==> src/rtl/btn_pulse_pkg.sv <==
// Shared types for the button pulse generator.
// State encoding, press modes and counter sizing.
package btn_pulse_pkg;

  typedef enum logic [2:0] {
    IDLE,
    PRESS,
    HOLD,
    REPEAT,
    WAIT_RELEASE
  } state_e;

  typedef enum logic {
    MODE_SINGLE = 1'b0,
    MODE_REPEAT = 1'b1
  } mode_e;

  // Bits needed to hold 0..max_cnt, never narrower than one bit.
  function automatic int cnt_w(input int max_cnt);
    return (max_cnt < 1) ? 1 : $clog2(max_cnt + 1);
  endfunction

endpackage

==> src/rtl/btn_channel.sv <==
// One button channel: 2-flop synchroniser, debouncer,
// and press/hold/repeat FSM with registered outputs.
module btn_channel
  import btn_pulse_pkg::*;
#(
  parameter int DEBOUNCE_CYC = 4,
  parameter int HOLD_CYC     = 20,
  parameter int REPEAT_CYC   = 8
) (
  input  logic clk_i,
  input  logic rst_i,
  input  logic button_i,
  input  logic mode_i,
  output logic pulse_o,
  output logic held_o
);

  localparam int DW = cnt_w(DEBOUNCE_CYC);
  localparam int HW = cnt_w(HOLD_CYC);
  localparam int RW = cnt_w(REPEAT_CYC - 1);

  localparam logic [DW-1:0] DB_LAST  = DW'(DEBOUNCE_CYC - 1);
  localparam logic [HW-1:0] HLD_LAST = HW'(HOLD_CYC);
  localparam logic [RW-1:0] REP_LAST = RW'(REPEAT_CYC - 1);

  logic [1:0]    sync_q, sync_d;
  logic          db_q, db_d;
  logic [DW-1:0] db_cnt_q, db_cnt_d;
  state_e        state_q, state_d;
  mode_e         mode_q, mode_d;
  logic [HW-1:0] hold_cnt_q, hold_cnt_d;
  logic [RW-1:0] rep_cnt_q, rep_cnt_d;
  logic          pulse_q, pulse_d;
  logic          held_q, held_d;

  // Shift the raw level into the synchroniser.
  always_comb begin
    sync_d = {sync_q[0], button_i};
  end

  // Accept a level change only after DEBOUNCE_CYC differing samples.
  always_comb begin
    db_d     = db_q;
    db_cnt_d = db_cnt_q;
    if (sync_q[1] == db_q) begin
      db_cnt_d = '0;
    end else if (db_cnt_q >= DB_LAST) begin
      db_d     = sync_q[1];
      db_cnt_d = '0;
    end else begin
      db_cnt_d = db_cnt_q + 1'b1;
    end
  end

  // Press FSM; pulse/held are decided here and registered.
  always_comb begin
    state_d    = state_q;
    mode_d     = mode_q;
    hold_cnt_d = hold_cnt_q;
    rep_cnt_d  = rep_cnt_q;
    pulse_d    = 1'b0;
    unique case (state_q)
      IDLE: begin
        hold_cnt_d = '0;
        rep_cnt_d  = '0;
        if (db_q) begin
          state_d = PRESS;
          mode_d  = mode_e'(mode_i);
        end
      end
      PRESS: begin
        pulse_d    = 1'b1;
        hold_cnt_d = '0;
        state_d    = db_q ? HOLD : IDLE;
      end
      HOLD: begin
        if (!db_q) begin
          state_d = IDLE;
        end else if (hold_cnt_q >= HLD_LAST) begin
          rep_cnt_d = '0;
          if (mode_q == MODE_REPEAT) begin
            state_d = REPEAT;
            pulse_d = 1'b1;
          end else begin
            state_d = WAIT_RELEASE;
          end
        end else begin
          hold_cnt_d = hold_cnt_q + 1'b1;
        end
      end
      REPEAT: begin
        if (!db_q) begin
          state_d = IDLE;
        end else if (rep_cnt_q >= REP_LAST) begin
          pulse_d   = 1'b1;
          rep_cnt_d = '0;
        end else begin
          rep_cnt_d = rep_cnt_q + 1'b1;
        end
      end
      WAIT_RELEASE: begin
        if (!db_q) state_d = IDLE;
      end
      default: state_d = IDLE;
    endcase
    held_d = state_d inside {REPEAT, WAIT_RELEASE};
  end

  // All channel state, cleared by synchronous reset.
  always_ff @(posedge clk_i) begin
    if (rst_i) begin
      sync_q     <= '0;
      db_q       <= 1'b0;
      db_cnt_q   <= '0;
      state_q    <= IDLE;
      mode_q     <= MODE_SINGLE;
      hold_cnt_q <= '0;
      rep_cnt_q  <= '0;
      pulse_q    <= 1'b0;
      held_q     <= 1'b0;
    end else begin
      sync_q     <= sync_d;
      db_q       <= db_d;
      db_cnt_q   <= db_cnt_d;
      state_q    <= state_d;
      mode_q     <= mode_d;
      hold_cnt_q <= hold_cnt_d;
      rep_cnt_q  <= rep_cnt_d;
      pulse_q    <= pulse_d;
      held_q     <= held_d;
    end
  end

  assign pulse_o = pulse_q;
  assign held_o  = held_q;

endmodule

==> src/rtl/btn_pulse_gen.sv <==
// N_CH independent debounced button channels producing
// press/auto-repeat pulses and a long-press level.
module btn_pulse_gen
  import btn_pulse_pkg::*;
#(
  parameter int N_CH         = 4,
  parameter int DEBOUNCE_CYC = 4,
  parameter int HOLD_CYC     = 20,
  parameter int REPEAT_CYC   = 8
) (
  input  logic            clk_i,
  input  logic            rst_i,
  input  logic [N_CH-1:0] button_i,
  input  logic [N_CH-1:0] mode_i,
  output logic [N_CH-1:0] pulse_o,
  output logic [N_CH-1:0] held_o
);

  for (genvar i = 0; i < N_CH; i++) begin : g_ch
    btn_channel #(
      .DEBOUNCE_CYC(DEBOUNCE_CYC),
      .HOLD_CYC    (HOLD_CYC),
      .REPEAT_CYC  (REPEAT_CYC)
    ) u_ch (
      .clk_i   (clk_i),
      .rst_i   (rst_i),
      .button_i(button_i[i]),
      .mode_i  (mode_i[i]),
      .pulse_o (pulse_o[i]),
      .held_o  (held_o[i])
    );
  end

endmodule

==> config.mk <==
export PLATFORM = ihp-sg13g2
export DESIGN_NAME = btn_pulse_gen
export DESIGN_NICKNAME = d
export VERILOG_FILES = /design/src/rtl/btn_pulse_pkg.sv /design/src/rtl/btn_channel.sv /design/src/rtl/btn_pulse_gen.sv
export SDC_FILE = /design/constraint.sdc
export NUM_CORES = 1
export LEC_CHECK = 0
export ABC_AREA = 0
export BUFFER_PORTS_ARGS = -buffer_cell sg13g2_buf_2
export CORE_UTILIZATION = 28
export CTS_BUF_LIST = sg13g2_buf_8
export DETAILED_ROUTE_END_ITERATION = 16
export PLACE_DENSITY = 0.44
export SLEW_MARGIN = 20
export SYNTH_ARGS = -nofsm -noshare
export SYNTH_HDL_FRONTEND = slang
export SYNTH_SLANG_ARGS = --single-unit
==> constraint.sdc <==
create_clock -name clk_i -period 2.81 [get_ports clk_i]
set_input_delay 0.562 -clock clk_i [delete_from_list [all_inputs] [get_ports clk_i]]
set_output_delay 0.562 -clock clk_i [all_outputs]
set_load 0.02 [all_outputs]
==> results_dict.tcl, run 1 <==
set metrics [dict create \
    slew_violations 0 \
    fin_crit_sh_pct 45.1 \
    cts_sinks 80 \
    metal3_usage_pct 6.71 \
    top_usage_layer "Metal2" \
    port_buffers 17 \
    netlist_top_cells_area "dfrbpq_1, a21oi_1, nor2_1, o21ai_1, nor2b_1" \
    final_nets 555 \
    post-cts-setup-buffers 0 \
    ys_seq_elements 80 \
    r2r-end "g_ch[1].u_ch.hold_cnt_q[3]" \
    hp-class "register to register" \
    cts_buffer_depth 2 \
    htreeDepth 4 \
    ys_seq_area_share_pct 54.3 \
    initial_core_util_pct 28.4 \
    fmax_ghz 0.789 \
    grt_pass1_vias 3256 \
    arrival_ns 1.38 \
    worst_pin_slew_ns 0.438 \
    die_area_um2 38200 \
    crit-reg2reg-launch "g_ch[1].u_ch.hold_cnt_q[2]" \
    dpl.hpwl_mm 7.59 \
    skew_ns 0.00443 \
    core_area_um2 25400 \
    rrSetupSlack_ns 1.68 \
    n_tap_cell 0 \
    metal4_usage_pct 0 \
    path_clk_slew_ns 0.03 \
    syn_area_um2 7220 \
    vias 2953 \
    violations "max-fanout violations" \
    drive_gt1_share_pct 7.37 \
    die_x_um 196 \
    grtUsagemetal2_pct 9.73 \
    synthFlopType "dfrbpq_1" \
    synth.avg_cell_area_um2 16.7 \
    tns_ns 0 \
    fin_crit_ns 1.27 \
    fin_area_um2 8260 \
    clock_latency_ns 0.23 \
    crit_path_end_kind "register" \
    holdBufCountCts 0 \
    synthToLayoutAreaGrowth_pct 14.5 \
    p_per_area_nw_per_um2 282 \
    wl_per_cell_um 18.9 \
    netlist.area_leader.share_pct 54.3 \
    setup_viol 0 \
    ctsResizeCount 0 \
    ant_nets 0 \
    viasPerCell 5.44 \
    critPathKind "primary input to register" \
    yosysWarnings 1 \
    rsz0062_at_grt "false" \
    hold_violations 0 \
    relSlewSlack_pct 82.5 \
    drt_iter0_drc 118 \
    cp_max_fo 8 \
    drt_wl_total_mm 10.3 \
    top_level_ports 18 \
    grt_usage_pct 4.03 \
    antenna_found_initial 0 \
    die_h_um 196 \
    grt-ovfl-total 0 \
    peakVddDrop_v 0.00347 \
    min_from "g_ch[3].u_ch.sync_q[0]" \
    rows 42 \
    r2r_cells 4 \
    diodes 0 \
    cap_violations 0 \
    firstDrtPassIters 4 \
    numCtsBuffers 17 \
    cts-root-buf "buf_8" \
    grt_start_max_net_pins 17 \
    drv_fanout 1 \
    synth.distinct_cells 33 \
    cts_tree "built" \
    layout_common_cells "dfrbpq_1, tiehi, nor2_1" \
    crit_required_ns 2.92 \
    status "finished with violations" \
    placed_cell_area_um2 7860 \
    p_leak_nw 1090 \
    holdPathEnd "g_ch[3].u_ch.sync_q[1]" \
    place.gp.congestion 0.456 \
    whs_path_depth 1 \
    cp-start-kind "primary input" \
    post-route-drc-count 0 \
    synth_cells 433 \
    grt_pass1_wl_mm 18.2 \
    synth_top_area_cell "dfrbpq_1" \
]
power breakdown:
part,internal (mW),switching [mW]
logic,0.0153,0.0302
registers,1.55,0.00555
clock network,0.439,0.288
total,2.01,0.324
worst max-delay path by stage:
stage	startpoint	endpoint	slack, ns	cells past startpoint
2_1_floorplan	rst_i	g_ch[1].u_ch.pulse_o	1.60	4
3_3_place_gp	rst_i	g_ch[3].u_ch.hold_cnt_q[3]	1.29	6
3_5_place_dp	rst_i	g_ch[2].u_ch.hold_cnt_q[2]	1.26	6
4_1_cts	rst_i	g_ch[2].u_ch.hold_cnt_q[1]	1.52	6
5_1_grt	rst_i	g_ch[3].u_ch.sync_q[1]	1.43	6
6_report	rst_i	g_ch[2].u_ch.hold_cnt_q[1]	1.54	6
layer usage:
metal	up-vias	wire [µm]
Metal1	1669	-
Metal2	1256	5360
Metal3	25	4720
Metal4	3	173
Metal5	-	6
through the flow:
| stage | utilization [%] | hold slack, ns | total power [mW] | std cells | worst slack, ns |
|---|---|---|---|---|---|
| floorplan | - | 0.246 | 1.61 | 515 | 1.60 |
| global placement | 31.0 | 0.249 | 1.62 | 526 | 1.29 |
| detailed placement | 31.0 | 0.257 | 1.62 | 526 | 1.26 |
| CTS | 32.6 | 0.265 | 2.36 | 543 | 1.52 |
| global route | 32.6 | 0.280 | 2.41 | 543 | 1.43 |
| finish | 32.6 | 0.261 | 2.33 | 543 | 1.54 |
cells by family (layout without fill, tap and decap cells):
kind of cell	Yosys count	count (layout)	share of synthesized area, %
buffers and inverters	52	80	5.33
xor gates and xnor gates	21	21	4.22
muxes	2	2	0.503
other	2	84	0.201
and+or+nand+nor	197	197	24.7
AOI/OAI and AO/OA	79	79	10.7
DFF	80	80	54.3
Yosys cell counts, types with 11 or more instances:
cell,number
nor3_1,20
dfrbpq_1,80
nand2_1,25
nor2_1,45
o21ai_1,27
nor2b_1,25
inv_1,28
buf_1,16
xor2_1,11
nand3_1,11
and2_1,13
nand4_1,16
a21oi_1,38
layout make-up:
cell class,count,area [µm²]
Clock buffer,17,401
Fill cell,1692,17100
Inverter,28,152
Multi-Input combinational cell,299,2900
Sequential cell,80,3920
Tie cell,84,610
Timing Repair Buffer,35,285
critical path, cell delays in order:
cell and delay (ns):
buf_2 0.06, buf_1 0.15, buf_1 0.20, buf_1 0.18, or2_1 0.17, nor2_1 0.06
state kept, by name, summed over array words and instances (netlist names):
register / cells
g_ch.u_ch.hold_cnt_q: 20
g_ch.u_ch.db_cnt_q: 12
g_ch.u_ch.rep_cnt_q: 12
g_ch.u_ch.state_q: 12
g_ch.u_ch.sync_q: 8
g_ch.u_ch.db_q: 4
g_ch.u_ch.held_o: 4
g_ch.u_ch.mode_q: 4
g_ch.u_ch.pulse_o: 4
(Power assumes the default switching activity.)
==> run 2, diff against run 1 <==
ABC_AREA = 1   (was 0)
clock period = 1.2 ns   (was 2.81 ns; I/O delays follow)
==> run 2 against run 1 <==
The flow still finishes with violations (max-fanout violations). Die area shrank 0.91%. Sequential share of layout area grew 0.16 points. Clock skew shrank 0.00053 ns. Via count grew 0.68%. Sequential power grew 140%. Combinational power grew to 3.2 times the previous value. Register-to-register slack lost 1.4 ns. First-iteration DRC count grew 13%. Core utilization grew 0.78 points. Largest power group unchanged. Highest routed layer is now Metal4.
==> results_dict.tcl, run 2 <==
set metrics [dict create \
    wl_metal2_mm 5.32 \
    cts_buffer_depth 2 \
    p_per_area_nw_per_um2 672 \
    dr_wl_metal4_um 144 \
    drt_iter0_drc 133 \
    viasPerCell 5.19 \
    crit_chain "inv_1 -> nor2_2 -> nand3_1 -> nor2_2 -> nor2_1 -> nor2_2" \
    grt_pass1_wl_mm 17.1 \
    critPathKind "register to register" \
    tns_ns 0 \
    worst_path_most_repeated_cell "nor2_2" \
    synth.avg_cell_area_um2 15.5 \
    port_buffers 17 \
    largest_reg_flops 20 \
    die_h_um 195 \
    fillers 1641 \
    violations "max-fanout violations" \
    yosysWarnings 1 \
    dpl.hpwl_mm 7.65 \
    setup_viol 0 \
    r2r_cells 6 \
    vias 2973 \
    grt_pass1_vias 3054 \
    fin_crit_ns 0.940 \
    place.gp.congestion 0.472 \
    rsz0062_at_grt "false" \
    peakVddDrop_v 0.00541 \
    min_from "button_i[0]" \
    fin_area_um2 8240 \
    hold_slack_ns 0.162 \
    worst_pin_slew_ns 0.256 \
    skew_ns 0.00390 \
    clock_latency_ns 0.23 \
    hold_violations 0 \
    grt_start_max_net_pins 17 \
    ctsResizeCount 0 \
    status "finished with violations" \
    drv_fanout 1 \
    core_area_um2 24700 \
    syn_area_um2 7140 \
    cts-root-buf "buf_8" \
    critPathSlowestCell "dfrbpq_1" \
    netlist.area_leader.share_pct 54.9 \
    fin_util_pct 33.4 \
    wl_per_cell_um 17.5 \
    synthFlopType "dfrbpq_1" \
    path_clk_slew_ns 0.03 \
    layout_common_cells "dfrbpq_1, tiehi, nor2_1" \
    top_register "g_ch.u_ch.hold_cnt_q" \
    die_area_um2 37900 \
    placed_cell_area_um2 7840 \
    diodes 0 \
    cp_max_fo 5 \
    drt_wl_total_mm 10.0 \
    crit_required_ns 1.31 \
    p_leak_nw 1050 \
    arrival_ns 1.05 \
    initial_core_util_pct 28.9 \
    final_nets 585 \
    grt_usage_pct 3.92 \
    synth.distinct_cells 33 \
    cts_tree "built" \
    drive_gt1_share_pct 13.6 \
    synth_common_cells "dfrbpq_1, nor2_1, nand2_1" \
    fin_crit_sh_pct 78.3 \
    post-cts-setup-buffers 0 \
    synth_top_area_cell "dfrbpq_1" \
    slew_violations 0 \
    relSlewSlack_pct 89.8 \
    worstSetupStartpoint "g_ch[0].u_ch.db_q" \
    holdBufCountCts 0 \
    dp.cells 556 \
    ys_seq_elements 80 \
    ys_seq_area_share_pct 54.9 \
    wl_metal3_mm 4.57 \
    n_tap_cell 0 \
    yosysMostFrequentCell "dfrbpq_1" \
    critical-path-max-stage-delay_ns 0.23 \
    antenna_found_initial 0 \
    ant_nets 0 \
    crit-reg2reg-launch "g_ch[0].u_ch.db_q" \
    cap_violations 0 \
    whs_path_depth 2 \
    grt-ovfl-total 0 \
    post-route-drc-count 0 \
    netlist_top_cells_area "dfrbpq_1, nor2_1, nand2_1, a21oi_1, nand3_1" \
    regArea_um2 3920 \
    numCtsBuffers 17 \
    die_x_um 195 \
    cp-start-kind "register" \
    synth_cells 461 \
    fmax_ghz 1.06 \
    rows 41 \
    top_level_ports 18 \
    htreeDepth 4 \
    crit_path_end_kind "register" \
    firstDrtPassIters 4 \
    instances_no_fill 573 \
    multiInputGateArea_um2 2740 \
    cts_sinks 80 \
    hp-class "primary input to register" \
    synthToLayoutAreaGrowth_pct 15.4 \
]
run 2: area by class of cell:
type / instances / area share (%)
clock buffer: 17 / 4.87
multi-input combinational: 310 / 33.3
sequential: 80 / 47.6
inverter: 55 / 4.12
tie: 84 / 7.40
timing repair buffer: 27 / 2.78
run 2: cell families (layout without fill, tap and decap cells):
group / count (synthesis) / count (layout) / share of synthesized area (%)
AO/OA/AOI/OAI: 70 / 70 / 9.10
other: 2 / 84 / 0.203
flip-flops: 80 / 80 / 54.9
buffers and inverters: 69 / 99 / 6.48
XOR/XNOR: 5 / 5 / 1.02
AND/OR/NAND/NOR: 235 / 235 / 28.3
run 2: path summary, 6_finish.rpt:
kind / slack, ns / endpoint
max: 0.26 / g_ch[0].u_ch.hold_cnt_q[3]
min: 0.16 / g_ch[0].u_ch.sync_q[0]
max reg2reg: 0.26 / g_ch[0].u_ch.hold_cnt_q[3]
min reg2reg: 0.26 / g_ch[2].u_ch.sync_q[1]
run 2: worst max-delay path: cells and delay by family (launching register included):
kind                   cells  cell delay (ns)
buffers and inverters      1             0.13
DFF                        1             0.23
and+or+nand+nor            5             0.45
run 2: metrics by stage:
stage | setup slack [ns] | total power [mW]
after detailed placement | 0.203 | 3.86
after CTS | 0.240 | 5.62
after global placement | 0.211 | 3.86
final | 0.260 | 5.54
after floorplan | 0.368 | 3.82
after global routing | 0.124 | 5.75
run 2: where the power goes:
part | internal (mW) | switching, mW
clock network | 1.03 | 0.681
logic | 0.0465 | 0.0988
registers | 3.66 | 0.0226
total | 4.73 | 0.802
run 2: routing by layer:
metal	share of wire (%)	global-route usage, %
Metal2	53	9.63
Metal5	0	0
Metal3	46	6.41
Metal4	1.4	0
==> run 3, diff against run 2 <==
clock period = 1 ns   (was 1.2 ns; I/O delays follow)
==> run 3 against run 2 <==
The flow still finishes with violations (max-fanout violations). Core utilization up 0.63 points. Clock-buffer cell count stayed put. Sequential share of layout area down 0.82 points.
==> results_dict.tcl, run 3 (synthesis results as in run 2) <==
set metrics [dict create \
    layout.cells.most_common "tiehi" \
    cts_sinks 80 \
    crit_required_ns 1.10 \
    p_per_area_nw_per_um2 795 \
    place.gp.congestion 0.463 \
    layout_common_cells "tiehi, dfrbpq_1, nor2_1" \
    fin_crit_ns 0.922 \
    arrival_ns 1.03 \
    hold_slack_ns 0.120 \
    grt_start_max_net_pins 17 \
    path_clk_slew_ns 0.03 \
    die_x_um 195 \
    min_from "button_i[0]" \
    cts-root-buf "buf_8" \
    setup_viol 0 \
    sw_frac_of_total_pct 14.6 \
    crit-reg2reg-launch "g_ch[2].u_ch.hold_cnt_q[2]" \
    wl_metal3_mm 4.74 \
    synthToLayoutAreaGrowth_pct 17.6 \
    firstDrtPassIters 4 \
    vias 3054 \
    final_nets 602 \
    fin_crit_sh_pct 92.2 \
    dpl.hpwl_mm 7.90 \
    wl_metal2_mm 5.53 \
    grt_pass1_wl_mm 17.5 \
    drive_gt1_share_pct 14.4 \
    wl_per_cell_um 17.6 \
    drv_fanout 1 \
    status "finished with violations" \
    dr_wl_metal4_um 84 \
    top_register "g_ch.u_ch.hold_cnt_q" \
    instances_no_fill 590 \
    top_level_ports 18 \
    whs_path_depth 2 \
    grt_usage_pct 3.96 \
    p_clk_share_pct 30.9 \
    clock_latency_ns 0.23 \
    die_area_um2 37900 \
    peakVddDrop_v 0.00791 \
    hold_violations 0 \
    antenna_found_initial 0 \
    holdBufCountCts 0 \
    fin_area_um2 8390 \
    p_int_mw 5.69 \
    cts_tree "built" \
    pwr-share-comb_pct 2.9 \
    violations "max-fanout violations" \
    worst_pin_slew_ns 0.234 \
    dp.cells 568 \
    slew_violations 0 \
    diodes 0 \
    power.share.sequential_pct 66.2 \
    numCtsBuffers 17 \
    cts_buffer_depth 2 \
    p_leak_nw 1040 \
    r2r-end "g_ch[2].u_ch.hold_cnt_q[2]" \
    viasPerCell 5.18 \
    drt_iter0_drc 109 \
    cp_max_fo 4 \
    fillers 1638 \
    die_h_um 195 \
    cp-start-kind "register" \
    switchingPower_uw 975 \
    port_buffers 17 \
    placed_cell_area_um2 7950 \
    rows 41 \
    r2r_cells 5 \
    htreeDepth 4 \
    n_tap_cell 0 \
    fmax_ghz 1.08 \
    drt_wl_total_mm 10.4 \
    initial_core_util_pct 28.9 \
    fin_util_pct 34.0 \
    cap_violations 0 \
    core_area_um2 24700 \
    crit_path_end_kind "register" \
    relSlewSlack_pct 90.7 \
    critPathKind "register to register" \
    largest_reg_flops 20 \
    skew_ns 0.00326 \
    ant_nets 0 \
    rrSetupSlack_ns 0.08 \
    grt-ovfl-total 0 \
    holdPathEnd "g_ch[0].u_ch.sync_q[0]" \
    post-route-drc-count 0 \
    grt_pass1_vias 3155 \
    hp-class "primary input to register" \
]
run 3: critical path, stage by stage (launching register included):
cell and delay (ns):
dfrbpq_1 0.20, o21ai_1 0.22, nand2_2 0.10, nor2_2 0.12, nand2b_2 0.07, a21oi_1 0.08
run 3: through the flow:
| step | setup slack [ns] | total power [mW] | setup TNS [ns] |
|---|---|---|---|
| floorplan | 0.168 | 4.58 | 0 |
| global placement | 0.0741 | 4.65 | 0 |
| detailed placement | 0.0799 | 4.65 | 0 |
| CTS | 0.0718 | 6.76 | 0 |
| global route | -0.00552 | 6.91 | -0.00594 |
| finish | 0.0780 | 6.67 | 0 |
run 3: power by group through the flow:
stage          Clock (mW)  Sequential (mW)  Combinational (mW)
2_1_floorplan           0             4.45               0.136
3_3_place_gp            0             4.45               0.194
3_5_place_dp            0             4.45               0.194
4_1_cts              2.15             4.41               0.195
5_1_grt              2.27             4.41               0.227
6_report             2.06             4.41               0.195
run 3: metal layers:
metal   vias to the layer above  share of wire, %  global-route usage (%)
Metal1                     1718                 -                       -
Metal2                     1309                53                    9.51
Metal3                       25                46                    6.62
Metal4                        2              0.81                       0
Metal5                        -             0.068                       0
run 3: cell type report:
cell class	instances	area [µm²]	share of cell area, %
clock buffers	17	401	4.78
inverters	55	339	4.04
multi-input cells	310	2740	32.6
flip-flops and latches	80	3920	46.8
tie cells	84	610	7.26
repair buffers	44	379	4.52
run 3: repair_timing:
| item | CTS | global route |
|---|---|---|
| setup buffers | 0 | 5 |
| endpoints found under the setup margin | 0 | 9 |
| resized for setup | 0 | 3 |
run 3: how the worst max path moves through the flow:
stage                                             to                        from  slack (ns)  depth (start not counted)
final                     g_ch[2].u_ch.hold_cnt_q[2]  g_ch[2].u_ch.hold_cnt_q[2]        0.08                          5
after global placement    g_ch[2].u_ch.hold_cnt_q[1]     g_ch[2].u_ch.state_q[2]        0.07                          6
after floorplan           g_ch[2].u_ch.hold_cnt_q[0]     g_ch[2].u_ch.state_q[2]        0.17                          7
after CTS                 g_ch[2].u_ch.hold_cnt_q[3]     g_ch[2].u_ch.state_q[2]        0.07                          7
after global routing      g_ch[1].u_ch.hold_cnt_q[3]     g_ch[1].u_ch.state_q[2]      -0.006                          7
after detailed placement  g_ch[3].u_ch.hold_cnt_q[0]                       rst_i        0.08                          5
